$ cat src/rtl/maze_draw_pipe_if.sv
// Pixel/level/ROM/sprite bus for maze_draw_pipe.
// master: the timing generator, level lookup, image ROM and sprite logic.
//   It drives pix_en, curr_x/curr_y, the geometry inputs, walls, rom_data
//   and the sprite vectors, and it receives maze_col/maze_row, rom_addr
//   and draw_r/g/b/draw_valid.
// slave: the draw pipeline. It has the opposite directions.
interface maze_draw_pipe_if #(
  parameter int NUM_SPRITES = 4
);
  logic                       pix_en;
  logic [10:0]                curr_x;
  logic [10:0]                curr_y;
  logic [9:0]                 tile_w;
  logic [9:0]                 tile_h;
  logic [9:0]                 wall_margin;
  logic [4:0]                 num_cols;
  logic [4:0]                 num_rows;
  logic [4:0]                 maze_col;
  logic [4:0]                 maze_row;
  logic [3:0]                 walls;
  logic [12:0]                rom_addr;
  logic [11:0]                rom_data;
  logic [11*NUM_SPRITES-1:0]  spr_x;
  logic [11*NUM_SPRITES-1:0]  spr_y;
  logic [12*NUM_SPRITES-1:0]  spr_rgb;
  logic [NUM_SPRITES-1:0]     spr_en;
  logic [3:0]                 draw_r;
  logic [3:0]                 draw_g;
  logic [3:0]                 draw_b;
  logic                       draw_valid;

  modport master (
    output pix_en, curr_x, curr_y, tile_w, tile_h, wall_margin, num_cols, num_rows,
           walls, rom_data, spr_x, spr_y, spr_rgb, spr_en,
    input  maze_col, maze_row, rom_addr, draw_r, draw_g, draw_b, draw_valid
  );

  modport slave (
    input  pix_en, curr_x, curr_y, tile_w, tile_h, wall_margin, num_cols, num_rows,
           walls, rom_data, spr_x, spr_y, spr_rgb, spr_en,
    output maze_col, maze_row, rom_addr, draw_r, draw_g, draw_b, draw_valid
  );
endinterface

$ cat src/rtl/maze_draw_pipe.sv
// Three-stage pixel colour pipeline for the maze game.
// The priority order is image overlay, then sprites (index 0 first), then
// maze walls, then background. Tile position is tracked with incremental
// counters. Level geometry is latched at the frame-start pixel.
// Ports:
//   clk        pixel clock
//   rst        synchronous active-high reset
//   bus        maze_draw_pipe_if.slave carrying:
//              pixel coordinates and pix_en;
//              geometry inputs;
//              maze_col/maze_row out and walls back;
//              rom_addr out and rom_data back;
//              sprite vectors;
//              the registered colour and draw_valid.
module maze_draw_pipe #(
  parameter int          NUM_SPRITES = 4,
  parameter int          SPR_SIZE    = 10,
  parameter int          MAZE_Y0     = 100,
  parameter int          ID_X0       = 1350,
  parameter int          ID_Y0       = 120,
  parameter int          ID_W        = 128,
  parameter int          ID_H        = 64,
  parameter logic [11:0] BG_RGB      = 12'h00F,
  parameter logic [11:0] WALL_RGB    = 12'hF00
) (
  input logic             clk,
  input logic             rst,
  maze_draw_pipe_if.slave bus
);

  localparam int          IDX_W     = (NUM_SPRITES > 1) ? $clog2(NUM_SPRITES) : 1;
  localparam logic [10:0] MAZE_Y0_L = 11'(MAZE_Y0);
  localparam logic [11:0] ID_X_LO   = 12'(ID_X0);
  localparam logic [11:0] ID_X_HI   = 12'(ID_X0 + ID_W);
  localparam logic [11:0] ID_Y_LO   = 12'(ID_Y0);
  localparam logic [11:0] ID_Y_HI   = 12'(ID_Y0 + ID_H);
  localparam logic [12:0] ID_X0_A   = 13'(ID_X0);
  localparam logic [12:0] ID_Y0_A   = 13'(ID_Y0);
  localparam logic [12:0] ID_W_A    = 13'(ID_W);
  localparam logic [11:0] SPR_SZ    = 12'(SPR_SIZE);

  logic [9:0]  geo_tw, geo_th, geo_m;
  logic [4:0]  geo_cols, geo_rows;
  logic        frame_start;
  logic [9:0]  eff_tw, eff_th;
  logic [11:0] x12, y12;
  logic        img_hit;
  logic [12:0] img_addr;
  logic        spr_hit;
  logic [IDX_W-1:0] spr_idx;
  logic [11:0] sx, sy;

  logic        v1, in_maze, img_hit1, spr_hit1;
  logic [9:0]  xt, yt;
  logic [4:0]  col_q, row_q;
  logic [12:0] rom_addr_q;
  logic [IDX_W-1:0] spr_idx1;
  logic [12*NUM_SPRITES-1:0] spr_rgb1;

  logic        wall_hit;
  logic [11:0] spr_sel;
  logic        v2, img_hit2, spr_hit2, wall_hit2;
  logic [11:0] rom_data2, spr_col2;

  logic        v3;
  logic [11:0] colour_q;

  // A zero tile size is treated as 1. The frame-start pixel already uses
  // the incoming geometry, so a level switch lines up with the frame.
  always_comb begin
    frame_start = bus.pix_en && (bus.curr_x == 11'd0) && (bus.curr_y == 11'd0);
    eff_tw      = geo_tw;
    eff_th      = geo_th;
    if (frame_start) begin
      eff_tw = (bus.tile_w == 10'd0) ? 10'd1 : bus.tile_w;
      eff_th = (bus.tile_h == 10'd0) ? 10'd1 : bus.tile_h;
    end
  end

  // The hit tests use 12-bit compares so that a sprite near x = 2047
  // cannot wrap around onto the left edge.
  assign x12      = {1'b0, bus.curr_x};
  assign y12      = {1'b0, bus.curr_y};
  assign img_hit  = (x12 >= ID_X_LO) && (x12 < ID_X_HI) && (y12 >= ID_Y_LO) && (y12 < ID_Y_HI);
  assign img_addr = ({2'b00, bus.curr_y} - ID_Y0_A) * ID_W_A + ({2'b00, bus.curr_x} - ID_X0_A);

  // The loop scans downward, so the lowest hitting index is the last write.
  always_comb begin
    spr_hit = 1'b0;
    spr_idx = '0;
    sx      = '0;
    sy      = '0;
    for (int i = NUM_SPRITES - 1; i >= 0; i--) begin
      sx = {1'b0, bus.spr_x[11*i +: 11]};
      sy = {1'b0, bus.spr_y[11*i +: 11]};
      if (bus.spr_en[i] && (x12 >= sx) && (x12 < sx + SPR_SZ) &&
          (y12 >= sy) && (y12 < sy + SPR_SZ)) begin
        spr_hit = 1'b1;
        spr_idx = IDX_W'(i);
      end
    end
  end

  // Stage 1 holds the geometry latch and the tile counters. All state here
  // freezes while pix_en is low. The y counter only moves on column 0.
  always_ff @(posedge clk) begin
    if (rst) begin
      geo_tw     <= 10'd1;
      geo_th     <= 10'd1;
      geo_m      <= 10'd0;
      geo_cols   <= 5'd0;
      geo_rows   <= 5'd0;
      v1         <= 1'b0;
      xt         <= 10'd0;
      yt         <= 10'd0;
      col_q      <= 5'd0;
      row_q      <= 5'd0;
      in_maze    <= 1'b0;
      rom_addr_q <= 13'd0;
      img_hit1   <= 1'b0;
      spr_hit1   <= 1'b0;
      spr_idx1   <= '0;
      spr_rgb1   <= '0;
    end else begin
      v1 <= bus.pix_en;
      if (bus.pix_en) begin
        if (frame_start) begin
          geo_tw   <= eff_tw;
          geo_th   <= eff_th;
          geo_m    <= bus.wall_margin;
          geo_cols <= bus.num_cols;
          geo_rows <= bus.num_rows;
        end
        if (bus.curr_x == 11'd0) begin
          xt    <= 10'd0;
          col_q <= 5'd0;
          if (bus.curr_y < MAZE_Y0_L) begin
            in_maze <= 1'b0;
          end else if (bus.curr_y == MAZE_Y0_L) begin
            yt      <= 10'd0;
            row_q   <= 5'd0;
            in_maze <= 1'b1;
          end else if (yt >= eff_th - 10'd1) begin
            yt <= 10'd0;
            if (row_q != 5'd31) row_q <= row_q + 5'd1;
          end else begin
            yt <= yt + 10'd1;
          end
        end else if (xt >= eff_tw - 10'd1) begin
          xt <= 10'd0;
          if (col_q != 5'd31) col_q <= col_q + 5'd1;
        end else begin
          xt <= xt + 10'd1;
        end
        if (img_hit) rom_addr_q <= img_addr;
        img_hit1 <= img_hit;
        spr_hit1 <= spr_hit;
        spr_idx1 <= spr_idx;
        spr_rgb1 <= bus.spr_rgb;
      end
    end
  end

  assign bus.maze_col = col_q;
  assign bus.maze_row = row_q;
  assign bus.rom_addr = rom_addr_q;

  // The bottom and right tests are written as xt + m >= size. This stays
  // correct without underflow when the margin is larger than the tile.
  always_comb begin
    wall_hit = in_maze && (col_q < geo_cols) && (row_q < geo_rows) &&
               ((bus.walls[3] && (yt < geo_m)) ||
                (bus.walls[2] && ({1'b0, yt} + {1'b0, geo_m} >= {1'b0, geo_th})) ||
                (bus.walls[1] && (xt < geo_m)) ||
                (bus.walls[0] && ({1'b0, xt} + {1'b0, geo_m} >= {1'b0, geo_tw})));
    spr_sel = '0;
    for (int i = 0; i < NUM_SPRITES; i++) begin
      if (spr_idx1 == IDX_W'(i)) spr_sel = spr_rgb1[12*i +: 12];
    end
  end

  // Stages 2 and 3 shift every cycle. When pix_en was low they carry a
  // bubble, and the colour register keeps its last value.
  always_ff @(posedge clk) begin
    if (rst) begin
      v2        <= 1'b0;
      img_hit2  <= 1'b0;
      spr_hit2  <= 1'b0;
      wall_hit2 <= 1'b0;
      rom_data2 <= 12'd0;
      spr_col2  <= 12'd0;
      v3        <= 1'b0;
      colour_q  <= BG_RGB;
    end else begin
      v2        <= v1;
      img_hit2  <= img_hit1;
      spr_hit2  <= spr_hit1;
      wall_hit2 <= wall_hit;
      rom_data2 <= bus.rom_data;
      spr_col2  <= spr_sel;
      v3        <= v2;
      if (v2) begin
        if (img_hit2)       colour_q <= rom_data2;
        else if (spr_hit2)  colour_q <= spr_col2;
        else if (wall_hit2) colour_q <= WALL_RGB;
        else                colour_q <= BG_RGB;
      end
    end
  end

  assign bus.draw_r     = colour_q[11:8];
  assign bus.draw_g     = colour_q[7:4];
  assign bus.draw_b     = colour_q[3:0];
  assign bus.draw_valid = v3;

endmodule

$ cat src/flat_wrapper.sv
// flat-port wrapper written by rule: the top's interface ports become plain ports
module maze_draw_pipe_flat 
#(
  parameter int          NUM_SPRITES = 4,
  parameter int          SPR_SIZE    = 10,
  parameter int          MAZE_Y0     = 100,
  parameter int          ID_X0       = 1350,
  parameter int          ID_Y0       = 120,
  parameter int          ID_W        = 128,
  parameter int          ID_H        = 64,
  parameter logic [11:0] BG_RGB      = 12'h00F,
  parameter logic [11:0] WALL_RGB    = 12'hF00
)
  (clk, rst, bus_pix_en, bus_curr_x, bus_curr_y, bus_tile_w, bus_tile_h, bus_wall_margin, bus_num_cols, bus_num_rows, bus_walls, bus_rom_data, bus_spr_x, bus_spr_y, bus_spr_rgb, bus_spr_en, bus_maze_col, bus_maze_row, bus_rom_addr, bus_draw_r, bus_draw_g, bus_draw_b, bus_draw_valid);
  maze_draw_pipe_if #(.NUM_SPRITES(NUM_SPRITES)) bus_i ();
  input logic clk;
  input logic rst;
  input wire logic [$bits(bus_i.pix_en)-1:0] bus_pix_en;
  input wire logic [$bits(bus_i.curr_x)-1:0] bus_curr_x;
  input wire logic [$bits(bus_i.curr_y)-1:0] bus_curr_y;
  input wire logic [$bits(bus_i.tile_w)-1:0] bus_tile_w;
  input wire logic [$bits(bus_i.tile_h)-1:0] bus_tile_h;
  input wire logic [$bits(bus_i.wall_margin)-1:0] bus_wall_margin;
  input wire logic [$bits(bus_i.num_cols)-1:0] bus_num_cols;
  input wire logic [$bits(bus_i.num_rows)-1:0] bus_num_rows;
  input wire logic [$bits(bus_i.walls)-1:0] bus_walls;
  input wire logic [$bits(bus_i.rom_data)-1:0] bus_rom_data;
  input wire logic [$bits(bus_i.spr_x)-1:0] bus_spr_x;
  input wire logic [$bits(bus_i.spr_y)-1:0] bus_spr_y;
  input wire logic [$bits(bus_i.spr_rgb)-1:0] bus_spr_rgb;
  input wire logic [$bits(bus_i.spr_en)-1:0] bus_spr_en;
  output wire logic [$bits(bus_i.maze_col)-1:0] bus_maze_col;
  output wire logic [$bits(bus_i.maze_row)-1:0] bus_maze_row;
  output wire logic [$bits(bus_i.rom_addr)-1:0] bus_rom_addr;
  output wire logic [$bits(bus_i.draw_r)-1:0] bus_draw_r;
  output wire logic [$bits(bus_i.draw_g)-1:0] bus_draw_g;
  output wire logic [$bits(bus_i.draw_b)-1:0] bus_draw_b;
  output wire logic [$bits(bus_i.draw_valid)-1:0] bus_draw_valid;
  assign bus_i.pix_en = bus_pix_en;
  assign bus_i.curr_x = bus_curr_x;
  assign bus_i.curr_y = bus_curr_y;
  assign bus_i.tile_w = bus_tile_w;
  assign bus_i.tile_h = bus_tile_h;
  assign bus_i.wall_margin = bus_wall_margin;
  assign bus_i.num_cols = bus_num_cols;
  assign bus_i.num_rows = bus_num_rows;
  assign bus_i.walls = bus_walls;
  assign bus_i.rom_data = bus_rom_data;
  assign bus_i.spr_x = bus_spr_x;
  assign bus_i.spr_y = bus_spr_y;
  assign bus_i.spr_rgb = bus_spr_rgb;
  assign bus_i.spr_en = bus_spr_en;
  assign bus_maze_col = bus_i.maze_col;
  assign bus_maze_row = bus_i.maze_row;
  assign bus_rom_addr = bus_i.rom_addr;
  assign bus_draw_r = bus_i.draw_r;
  assign bus_draw_g = bus_i.draw_g;
  assign bus_draw_b = bus_i.draw_b;
  assign bus_draw_valid = bus_i.draw_valid;
  maze_draw_pipe #(.NUM_SPRITES(NUM_SPRITES), .SPR_SIZE(SPR_SIZE), .MAZE_Y0(MAZE_Y0), .ID_X0(ID_X0), .ID_Y0(ID_Y0), .ID_W(ID_W), .ID_H(ID_H), .BG_RGB(BG_RGB), .WALL_RGB(WALL_RGB)) u_core (.clk(clk), .rst(rst), .bus(bus_i));
endmodule
$ cat config.mk
export PLATFORM = asap7
export DESIGN_NAME = maze_draw_pipe_flat
export DESIGN_NICKNAME = d
export VERILOG_FILES = /design/src/rtl/maze_draw_pipe_if.sv /design/src/rtl/maze_draw_pipe.sv /design/src/flat_wrapper.sv
export SDC_FILE = /design/constraint.sdc
export NUM_CORES = 1
export LEC_CHECK = 0
export BUFFER_PORTS_ARGS = -buffer_cell BUFx2_ASAP7_75t_R
export CAP_MARGIN = 0
export CORE_MARGIN = 1
export CORE_UTILIZATION = 59
export CORNER = BC
export CTS_BUF_LIST = BUFx16f_ASAP7_75t_R
export DETAILED_ROUTE_END_ITERATION = 12
export PLACE_DENSITY = 0.79
export SYNTH_ARGS = -nofsm -noshare
export SYNTH_HDL_FRONTEND = slang
export SYNTH_SLANG_ARGS = --single-unit
$ cat constraint.sdc
# times in ps, capacitances in fF
create_clock -name clk -period 540 [get_ports clk]
set_input_delay 81 -clock clk [delete_from_list [all_inputs] [get_ports clk]]
set_output_delay 81 -clock clk [all_outputs]
set_load 5 [all_outputs]
$ cat asap7_excerpts/config.mk
# From asap7/config.mk (excerpt)
# A value set with ?= is a default, which the design's own settings replace.
export DONT_USE_CELLS          = *x1p*_ASAP7* *xp*_ASAP7*
export DONT_USE_CELLS          += SDF* ICG*
export IO_PLACER_H             ?= M4
export IO_PLACER_V             ?= M5
export PLACE_DENSITY ?= 0.60
export MIN_ROUTING_LAYER       ?= M2
export MIN_CLK_ROUTING_LAYER   ?= M4
export MAX_ROUTING_LAYER       ?= M7
$ cat asap7_excerpts/tech.lef
# From asap7/lef/asap7_tech_1x_201209.lef (excerpt)
LAYER M1
  TYPE ROUTING ;
  DIRECTION VERTICAL ;
  PITCH 0.036 ;
  WIDTH 0.018 ;
END M1
LAYER M2
  TYPE ROUTING ;
  DIRECTION HORIZONTAL ;
  WIDTH 0.018 ;
  PITCH 0.045 0.036 ;
END M2
LAYER M3
  TYPE ROUTING ;
  DIRECTION VERTICAL ;
  PITCH 0.036 ;
  WIDTH 0.018 ;
END M3
LAYER M4
  TYPE ROUTING ;
  DIRECTION HORIZONTAL ;
  PITCH 0.048 ;
  WIDTH 0.024 ;
END M4
LAYER M5
  TYPE ROUTING ;
  DIRECTION VERTICAL ;
  PITCH 0.048 ;
  WIDTH 0.024 ;
END M5
LAYER M6
  TYPE ROUTING ;
  DIRECTION HORIZONTAL ;
  PITCH 0.064 ;
  WIDTH 0.032 ;
END M6
LAYER M7
  TYPE ROUTING ;
  DIRECTION VERTICAL ;
  PITCH 0.064 ;
  WIDTH 0.032 ;
  TYPE ROUTING ;
  DIRECTION VERTICAL ;
END M7
# From asap7/lef/asap7sc7p5t_28_R_1x_220121a.lef (excerpt)
SITE asap7sc7p5t
  CLASS CORE ;
  SIZE 0.054 BY 0.270 ;
END asap7sc7p5t
$ cat asap7_excerpts/setRC.tcl
# From asap7/setRC.tcl (excerpt)
# kohm/um and fF/um, for estimates until the routed wires are extracted.
set_layer_rc -layer M2 -resistance 4.62311E-02 -capacitance 1.84542E-01
set_layer_rc -layer M3 -resistance 3.63251E-02 -capacitance 1.53955E-01
set_layer_rc -layer M4 -resistance 2.03083E-02 -capacitance 1.89434E-01
set_layer_rc -layer M5 -resistance 1.93005E-02 -capacitance 1.71593E-01
set_layer_rc -layer M6 -resistance 1.18619E-02 -capacitance 1.76146E-01
set_layer_rc -layer M7 -resistance 1.25311E-02 -capacitance 1.47030E-01
set_wire_rc -signal -resistance 3.23151E-02 -capacitance 1.73323E-01
set_wire_rc -clock -resistance 5.13971E-02 -capacitance 1.44549E-01
$ cat asap7_excerpts/cells.lib
/* Parts of the Liberty data used for synthesis and timing (excerpt, values as in the source).
   Cells: for some kinds of gate, the type with the most instances after synthesis (run 1). Some
   cells of the worst setup path after layout (run 1) are included. Some of that path's arcs have
   their delay table, with only the index points near the path's slews and loads. Of an arc's
   conditions, only those that set its delay on the path are kept. All files have the units and
   conditions of the first. Other cells, attributes and tables are omitted. */
/* asap7/lib/NLDM/asap7sc7p5t_INVBUF_RVT_FF_nldm_220122.lib.gz */
library (asap7sc7p5t_INVBUF_RVT_FF_nldm_211120) {
  delay_model : table_lookup;
  capacitive_load_unit (1,ff);
  leakage_power_unit : "1pW";
  time_unit : "1ps";
  voltage_unit : "1V";
  nom_temperature : 0;
  nom_voltage : 0.77;
  operating_conditions (PVT_0P77V_0C) {
    process : 1;
    temperature : 0;
    voltage : 0.77;
  }
  lu_table_template (delay_template_7x7_x1) {
    variable_1 : input_net_transition;
    variable_2 : total_output_net_capacitance;
  }
  cell (BUFx2_ASAP7_75t_R) {
    area : 0.0729;
    leakage_power () {
      value : 86.9786;
    }
    pin (Y) {
      direction : output;
      function : "A";
      max_capacitance : 92.16;
    }
    pin (A) {
      direction : input;
      capacitance : 0.577042;
    }
  }
  cell (BUFx3_ASAP7_75t_R) {
    area : 0.08748;
    pin (Y) {
      direction : output;
      function : "A";
      max_capacitance : 92.16;
      timing () {
        related_pin : "A";
        timing_sense : positive_unate;
        timing_type : combinational;
        cell_fall (delay_template_7x7_x1) {
          index_1 ("80, 160, 320");
          index_2 ("11.52, 23.04");
          values ( \
            "37.8172, 47.0131", \
            "47.4446, 56.6964", \
            "61.3955, 71.0156" \
          );
        }
      }
    }
    pin (A) {
      direction : input;
      capacitance : 0.693513;
    }
  }
  cell (INVx1_ASAP7_75t_R) {
    area : 0.04374;
    leakage_power () {
      value : 32.6162;
    }
    pin (Y) {
      direction : output;
      function : "!A";
      max_capacitance : 46.08;
    }
    pin (A) {
      direction : input;
      capacitance : 0.683716;
    }
  }
}
/* asap7/lib/NLDM/asap7sc7p5t_OA_RVT_FF_nldm_211120.lib.gz */
library (asap7sc7p5t_OA_RVT_FF_nldm_211120) {
  lu_table_template (delay_template_7x7_x1) {
    variable_1 : input_net_transition;
    variable_2 : total_output_net_capacitance;
  }
  cell (OA211x2_ASAP7_75t_R) {
    area : 0.11664;
    leakage_power () {
      value : 109.87;
    }
    pin (Y) {
      direction : output;
      function : "(A1 * B * C) + (A2 * B * C)";
      max_capacitance : 92.16;
    }
    pin (A1) {
      direction : input;
      capacitance : 0.541166;
    }
    pin (A2) {
      direction : input;
      capacitance : 0.570419;
    }
    pin (B) {
      direction : input;
      capacitance : 0.437017;
    }
    pin (C) {
      direction : input;
      capacitance : 0.447261;
    }
  }
  cell (OA31x2_ASAP7_75t_R) {
    area : 0.2187;
    pin (Y) {
      direction : output;
      function : "(A1 * B1) + (A2 * B1) + (A3 * B1)";
      max_capacitance : 92.16;
      timing () {
        related_pin : "A2";
        timing_sense : positive_unate;
        timing_type : combinational;
        cell_rise (delay_template_7x7_x1) {
          index_1 ("20, 40");
          index_2 ("1.44, 2.88");
          values ( \
            "23.7169, 26.425", \
            "28.6597, 31.4174" \
          );
        }
      }
    }
    pin (A1) {
      direction : input;
      capacitance : 0.976859;
    }
    pin (A2) {
      direction : input;
      capacitance : 0.981166;
    }
    pin (A3) {
      direction : input;
      capacitance : 1.15869;
    }
    pin (B1) {
      direction : input;
      capacitance : 0.556164;
    }
  }
}
/* asap7/lib/NLDM/asap7sc7p5t_SIMPLE_RVT_FF_nldm_211120.lib.gz */
library (asap7sc7p5t_SIMPLE_RVT_FF_nldm_250407) {
  lu_table_template (delay_template_7x7) {
    variable_1 : input_net_transition;
    variable_2 : total_output_net_capacitance;
  }
  cell (AND2x2_ASAP7_75t_R) {
    area : 0.08748;
    pin (Y) {
      direction : output;
      function : "(A * B)";
      max_capacitance : 92.16;
      timing () {
        related_pin : "A";
        timing_sense : positive_unate;
        timing_type : combinational;
        cell_fall (delay_template_7x7) {
          index_1 ("5, 10, 20");
          index_2 ("5.76, 11.52");
          values ( \
            "20.8803, 27.86", \
            "22.5859, 29.5735", \
            "25.917, 32.9184" \
          );
        }
      }
    }
    pin (A) {
      direction : input;
      capacitance : 0.565527;
    }
    pin (B) {
      direction : input;
      capacitance : 0.577011;
    }
  }
  cell (MAJx2_ASAP7_75t_R) {
    area : 0.13122;
    pin (Y) {
      direction : output;
      function : "(A * B) + (A * C) + (B * C)";
      max_capacitance : 92.16;
      timing () {
        related_pin : "C";
        timing_sense : positive_unate;
        timing_type : combinational;
        when : "(!A * B)";
        cell_fall (delay_template_7x7) {
          index_1 ("10, 20");
          index_2 ("1.44, 2.88");
          values ( \
            "20.8327, 23.3755", \
            "23.2751, 25.8125" \
          );
        }
      }
    }
    pin (A) {
      direction : input;
      capacitance : 0.660089;
    }
    pin (B) {
      direction : input;
      capacitance : 1.2507;
    }
    pin (C) {
      direction : input;
      capacitance : 1.07706;
    }
  }
  cell (NAND2x1_ASAP7_75t_R) {
    area : 0.08748;
    cell_leakage_power : 73.0228;
    leakage_power () {
      value : 73.0228;
    }
    pin (Y) {
      direction : output;
      function : "(!A) + (!B)";
      max_capacitance : 46.08;
    }
    pin (A) {
      direction : input;
      capacitance : 1.07898;
    }
    pin (B) {
      direction : input;
      capacitance : 1.08055;
    }
  }
  cell (OR3x1_ASAP7_75t_R) {
    area : 0.08748;
    pin (Y) {
      direction : output;
      function : "(A) + (B) + (C)";
      max_capacitance : 46.08;
      timing () {
        related_pin : "B";
        timing_sense : positive_unate;
        timing_type : combinational;
        cell_rise (delay_template_7x7) {
          index_1 ("10, 20");
          index_2 ("0.72, 1.44");
          values ( \
            "11.9354, 14.0183", \
            "14.0867, 16.209" \
          );
        }
      }
    }
    pin (A) {
      direction : input;
      capacitance : 0.653695;
    }
    pin (B) {
      direction : input;
      capacitance : 0.613187;
    }
    pin (C) {
      direction : input;
      capacitance : 0.646268;
    }
  }
}
/* asap7/lib/NLDM/asap7sc7p5t_SEQ_RVT_FF_nldm_220123.lib */
library (asap7sc7p5t_SEQ_RVT_FF_nldm_220123) {
  cell (DFFHQNx1_ASAP7_75t_R) {
    area : 0.2916;
    leakage_power () {
      value : 150.698;
    }
    pin (QN) {
      direction : output;
      function : "IQN";
      max_capacitance : 46.08;
    }
    pin (CLK) {
      direction : input;
      capacitance : 0.52201;
    }
    pin (D) {
      direction : input;
      capacitance : 0.62135;
    }
    ff (IQN,IQNN) {
      clocked_on : "CLK";
      next_state : "!D";
    }
  }
}
## Cells and area after synthesis (run 1), for the excerpt's cell types

Instances and area:

| library cell | number | area (um^2) |
|---|---|---|
| DFFHQNx1 | 178 | 51.905 |
| INVx1 | 156 | 6.823 |
| OA211x2 | 152 | 17.729 |
| NAND2x1 | 142 | 12.422 |
| BUFx2 | 132 | 9.623 |
| AND2x2 | 96 | 8.398 |
| OR3x1 | 89 | 7.786 |
| MAJx2 | 69 | 9.054 |
| OA31x2 | 17 | 3.718 |
| BUFx3 | 1 | 0.087 |
| types not in the excerpt (33) | 835 | 98.648 |
| total | 1867 | 226.194 |

## Cell delays on the worst setup path of the routed design (run 1)

Extracted parasitics: loads include the wires, and delays are computed at the effective capacitance, not at the whole load.

- Path kind: in2reg
- Input arrival: 81.0 ps

Arc by arc:

| library cell | timing arc | edges | input wire delay (ps) | input slew (ps) | load capacitance (fF) | arc delay (ps) | output arrival (ps) |
|---|---|---|---|---|---|---|---|
| BUFx2 | A to Y | fall to fall | 0.0 | 0.1 | 12.55 | 24.1 | 105.2 |
| OR4x1 | C to Y | fall to fall | 3.8 | 38.6 | 4.44 | 42.0 | 151.0 |
| OR3x1 | A to Y | fall to fall | 0.9 | 30.7 | 14.05 | 54.9 | 206.8 |
| BUFx3 | A to Y | fall to fall | 3.2 | 80.8 | 18.71 | 42.6 | 252.6 |
| OR5x1 | D to Y | fall to fall | 2.5 | 38.6 | 1.79 | 40.6 | 295.7 |
| AND2x2 | A to Y | fall to fall | 0.1 | 17.8 | 8.44 | 28.0 | 323.8 |
| OR3x1 | A to Y | fall to fall | 0.6 | 25.6 | 2.58 | 29.2 | 353.6 |
| MAJx2 | C to Y | fall to fall | 0.3 | 18.4 | 1.05 | 22.2 | 376.1 |
| AOI221x1 | B1 to Y | fall to rise | 0.1 | 9.6 | 1.72 | 14.4 | 390.6 |
| OA31x2 | A2 to Y | rise to rise | 0.2 | 25.7 | 0.74 | 23.8 | 414.5 |
| OA31x2 | B1 to Y | rise to rise | 0.1 | 8.5 | 7.42 | 31.3 | 445.9 |
| AND5x1 | E to Y | rise to rise | 0.3 | 28.2 | 0.80 | 31.8 | 477.9 |
| OR3x1 | B to Y | rise to rise | 0.1 | 13.6 | 0.67 | 12.6 | 490.5 |

- Data arrival time: 490.6 ps
- Data required time: 577.2 ps
- Slack: 86.6 ps

==> results of run 1 <==
==> final timing paths <==
path	from	endpoint
setup reg to reg	u_core.geo_m[1]	u_core.wall_hit2
setup / recovery	bus_curr_y[8]	u_core.bus.maze_col[2]
hold / removal	u_core.v1	u_core.v2
hold reg to reg	u_core.v1	u_core.v2
==> critical path, cell delays in order <==
cell and delay, ps:
BUFx2 24, OR4x1 42, OR3x1 55, BUFx3 43
OR5x1 41, AND2x2 28, OR3x1 29, MAJx2 22
AOI221x1 14, OA31x2 24, OA31x2 31, AND5x1 32
OR3x1 13
==> cells by family (layout without fill, tap and decap cells) <==
kind of cell	count (synthesis)	after routing	share of synthesized area [%]
and+or+nand+nor	612	612	24.9
AOI/OAI and AO/OA	606	606	32.8
buffers and inverters	292	466	7.49
DFF	178	178	22.9
xor gates and xnor gates	104	104	7.37
adders and majority gates	75	75	4.54
==> per-stage QoR <==
stage | utilization [%] | cells
6_report | 65.8 | 2185
5_1_grt | 65.8 | 2185
4_1_cts | 65.8 | 2185
3_5_place_dp | 63.4 | 2153
3_3_place_gp | 63.4 | 2153
2_1_floorplan | - | 1867
==> cells in the final DEF, fill, tap and decap left out, drive strengths merged, types with 7 or more instances in the layout <==
master,count
NOR2,48
NAND2,142
AO221,40
DFFHQN,178
AO32,14
OA22,22
XOR2,31
AO21,115
AOI211,12
AO22,31
OA211,152
OA31,17
INV,162
BUF,298
MAJ,69
AND3,66
AND5,8
XNOR2,73
OAI21,43
AND2,96
AOI22,7
OR3,90
OR5,12
OR4,35
NAND3,7
OA21,83
OR2,77
OA222,9
AO211,10
AND4,21
AOI21,32
NOR3,10
==> registers in the layout (all words and copies together) (netlist names), 10 cells and up <==
signal,cells
u_core.bus.rom_addr,13
u_core.colour_q,12
u_core.geo_m,10
u_core.geo_th,10
u_core.geo_tw,10
u_core.rom_data2,12
u_core.spr_col2,12
u_core.spr_rgb1,48
u_core.xt,10
u_core.yt,10
==> final cells by class <==
cell class	count	area, µm²
Multi-Input combinational cell	1397	157
Fill cell	2058	130
Sequential cell	178	51.9
Timing Repair Buffer	278	20.8
Inverter	156	6.85
Clock buffer	20	6.42
Tap cell	144	4.20
Clock inverter	12	2.48
==> power by group through the flow <==
| stage | registers (mW) | clock network, mW | logic [mW] |
|---|---|---|---|
| 2_1_floorplan | 0.540 | 0 | 0.265 |
| 3_3_place_gp | 0.543 | 0 | 0.332 |
| 3_5_place_dp | 0.543 | 0 | 0.335 |
| 4_1_cts | 0.530 | 0.597 | 0.336 |
| 5_1_grt | 0.530 | 0.611 | 0.350 |
| 6_report | 0.529 | 0.595 | 0.338 |
==> routing by layer <==
metal	up-vias	wire, µm	GRT usage (%)
M1	7070	-	-
M2	9816	1820	29.6
M3	1208	2620	28.1
M4	161	657	4.35
M5	2	140	2.52
M6	0	1	0
M7	-	0	0
==> results.yml, run 1 <==
sta:
  grt_setup_unrepaired: "no"
  finalHoldViolations: 0
  setup_ws_ps: 86.6
  max_freq_ghz: 2.21
  holdWs_ps: 29.4
  finalCriticalPeriod_ps: 453
  tightest_slew_ps: 286
  finClkSkew_ps: 9.12
  setup_viol: 0
  maxSlewViolCount: 0
  finalSetupTns_ps: 0
  period_share_pct: 84.0
  slew_headroom_pct: 10.5
detailed_routing:
  via_count: 18257
  avgViaCountPerCell: 8.36
  post_drt_wl_per_cell_um: 2.40
  detail-route-antenna-nets: 0
  drt_pre_antenna_iters: 7
  routed_wl_um: 5240
  drt_iter0_drc: 482
  drcViolationCount: 0
power:
  combPwrFrac_pct: 23.1
  total_power_mw: 1.46
  vdd_ir_drop_max_mv: 4.60
  leakage_nw: 167
  power_switching_uw: 412
  seq_power_share_pct: 36.2
  cellPowerDensity_nw_per_um2: 5850
  clkPwrFrac_pct: 40.7
  sw_frac_of_total_pct: 28.2
  p_int_mw: 1.05
clocking:
  cts_resized: 0
  cts_tree: "done"
  path_clk_slew_ps: 12
  cts-root-buf: "BUFx16f"
  cts_sinks: 178
  ctsLongestPathBuffers: 2
  clk_latency_ps: 52
  numCtsBuffers: 17
  post-cts-setup-buffers: 0
  cts-htree-levels: 4
  postCtsHoldBufs: 0
setup_path:
  cp_max_fo: 17
  startpoint_type: "primary input"
  end_kind: "flop"
  cp.required_ps: 577
  worstPathArrival_ps: 491
  path_class: "primary input to flop"
  ff2ff_path_depth: 13
  r2r_setup_slack_ps: 168
job:
  maxCapViolCount: 0
grt:
  first_global_vias: 16652
  grt_pass1_wl_um: 8100
  overflow: 0
  grt_max_degree: 105
  grtUsageTotal_pct: 13.3
synthesis:
  synth_top_area_cell: "DFFHQNx1"
  yosysUniqueCellTypes: 43
  syn_avg_cell_area_um2: 0.121
  ys_top_cells_by_count: "DFFHQNx1, INVx1, OA211x2"
  ys_async_sr_fraction_pct: 0
  syn_nets: 2094
  synth_ff_type: "DFFHQNx1"
  yosys_warnings: 1
  synth.most_common_cell: "DFFHQNx1"
  synth_cells: 1867
  yosysSeqAreaShare_pct: 22.9
  synth-seq-cells: 178
  netlist.area_leader.share_pct: 22.9
  synthTopCellsByArea: "DFFHQNx1, OA211x2, NAND2x1"
  synth_area_um2: 226
finish:
  drive_gt1_share_pct: 47.3
  nNetsFinal: 2255
  final_area_um2: 250
  area_growth_pct: 10.5
  n_antenna_cell: 0
floorplanning:
  coreArea_um2: 380
  start_util_pct: 59.5
  die_w_um: 21.6
  io_pins: 257
  rows: 72
  die_area_um2: 466
  fp.dieH_um: 21.6
placement:
  place_ws_ps: 40.3
  portBuffers: 256
  hpwl_um: 4150
  place.gp.congestion: 0.601
  detailed_place.area_um2: 241
min_path:
  holdPathStages: 1
  min_path_type: "flop to flop"
run_status:
  status: "completed"
(Power assumes the default switching activity.)
==> run 2: changes to the inputs <==
==> constraint.sdc (replaced) <==
# times in ps, capacitances in fF
create_clock -name clk -period 450 [get_ports clk]
set_input_delay 67.5 -clock clk [delete_from_list [all_inputs] [get_ports clk]]
set_output_delay 67.5 -clock clk [all_outputs]
set_load 5 [all_outputs]
==> results.yml, run 2 (synthesis gave the netlist of run 1 again) <==
sta:
  setup_ws_ps: 53.9
  grt_setup_unrepaired: "no"
  max_freq_ghz: 2.52
  finalCriticalPeriod_ps: 396
  holdWs_ps: 30.2
  slew_headroom_pct: 27.3
  period_share_pct: 88.0
  tightest_slew_ps: 233
  finClkSkew_ps: 8.07
  finalSetupTns_ps: 0
  maxSlewViolCount: 0
  finalHoldViolations: 0
  setup_viol: 0
clocking:
  cts-root-buf: "BUFx16f"
  numCtsBuffers: 17
  cts_sinks: 178
  post-cts-setup-buffers: 0
  cts-htree-levels: 4
  cts_tree: "done"
  path_clk_slew_ps: 11
  clk_latency_ps: 52
  cts_resized: 0
  postCtsHoldBufs: 0
  ctsLongestPathBuffers: 2
setup_path:
  path_class: "primary input to flop"
  cp_max_fo: 10
  rr_endpoint: "u_core.wall_hit2"
  r2r_setup_slack_ps: 77
  ff2ff_path_depth: 13
  end_kind: "flop"
  cp.required_ps: 486
  r2r-start: "u_core.geo_m[1]"
  startpoint_type: "primary input"
  worstPathArrival_ps: 433
power:
  p_int_mw: 1.22
  clkPwrFrac_pct: 38.9
  combPwrFrac_pct: 23.9
  seq_power_share_pct: 37.2
  power_switching_uw: 485
  sw_frac_of_total_pct: 28.4
  leakage_nw: 169
  total_power_mw: 1.71
  cellPowerDensity_nw_per_um2: 6800
  vdd_ir_drop_max_mv: 4.81
finish:
  final-seq-area_um2: 51.9
  final_common_cell: "BUFx2"
  area_growth_pct: 10.9
  fillerInstances: 2031
  final_cell_mix: "BUFx2, DFFHQNx1, INVx1, OA211x2, NAND2x1"
  nNetsFinal: 2279
  n_antenna_cell: 0
  multi_input_area_um2: 157
  regMostFlops: "u_core.spr_rgb1"
  final_area_um2: 251
  drive_gt1_share_pct: 47.8
  largest_reg_flops: 48
placement:
  portBuffers: 256
  place_ws_ps: 7.18
  detailed_place.area_um2: 243
  place.gp.congestion: 0.595
  hpwl_um: 4170
detailed_routing:
  via_count: 18304
  avgViaCountPerCell: 8.29
  drt_iter0_drc: 506
  detail-route-antenna-nets: 0
  drt_pre_antenna_iters: 4
  post_drt_wl_per_cell_um: 2.37
  routed_wl_um: 5240
  drcViolationCount: 0
job:
  maxCapViolCount: 0
grt:
  grt_pass1_wl_um: 8100
  overflow: 0
  grt_max_degree: 104
  grtUsageTotal_pct: 13.4
  first_global_vias: 16812
floorplanning:
  die_area_um2: 466
  die_w_um: 21.6
  start_util_pct: 59.5
  io_pins: 257
  rows: 72
  coreArea_um2: 380
  fp.dieH_um: 21.6
min_path:
  hold_start: "u_core.v1"
  hold_end: "u_core.v2"
  holdPathStages: 1
  min_path_type: "flop to flop"
run_status:
  status: "completed"
-- run 2: worst max path at each step --
stage,from,to,slack [ps],cells past startpoint
after floorplan,bus_curr_x[7],u_core.bus.maze_row[3],18,13
after global placement,bus_curr_x[8],u_core.bus.maze_col[2],10,13
after detailed placement,bus_curr_x[8],u_core.bus.maze_row[3],7,12
after CTS,bus_curr_x[8],u_core.bus.maze_row[3],58,12
after global routing,bus_curr_x[8],u_core.bus.maze_row[3],50,12
final,bus_curr_x[8],u_core.bus.maze_row[3],54,12
-- run 2: worst max-delay path, cell delays in order --
cell     delay, ps
BUFx2           13
OR5x1           37
OR4x2           47
OR5x1           40
AO22x1          24
OR3x2           32
MAJx2           24
AO221x1         24
OA211x2         29
OR4x2           40
OR5x1           37
OAI21x1          7
-- run 2: area by class of cell --
class	count	area share [%]
well taps	144	1.67
repair buffers	302	9.06
flip-flops and latches	178	20.7
inverters	156	2.73
clock inverters	14	0.842
clock buffers	18	2.30
multi-input cells	1397	62.7
-- run 2: routing by layer --
metal  global-route usage [%]  vias to the layer above  routed length, µm
M6                          0                        0                  0
M7                          0                        -                  0
M5                       3.00                        0                169
M2                       29.7                     9916               1820
M3                       28.1                     1115               2610
M4                       3.89                      154                650
M1                          -                     7119                  -
-- run 2: per-stage QoR --
stage,cells,utilization [%]
detailed placement,2177,64.0
global placement,2177,64.0
CTS,2209,66.0
global route,2209,66.0
floorplan,1867,-
finish,2209,66.0
-- run 2: power groups by stage --
stage                     clock network [mW]  registers, mW  logic (mW)
final                                  0.664          0.635       0.408
after global routing                   0.685          0.636       0.423
after floorplan                            0          0.648       0.317
after global placement                     0          0.652       0.401
after CTS                              0.667          0.636       0.406
after detailed placement                   0          0.652       0.405
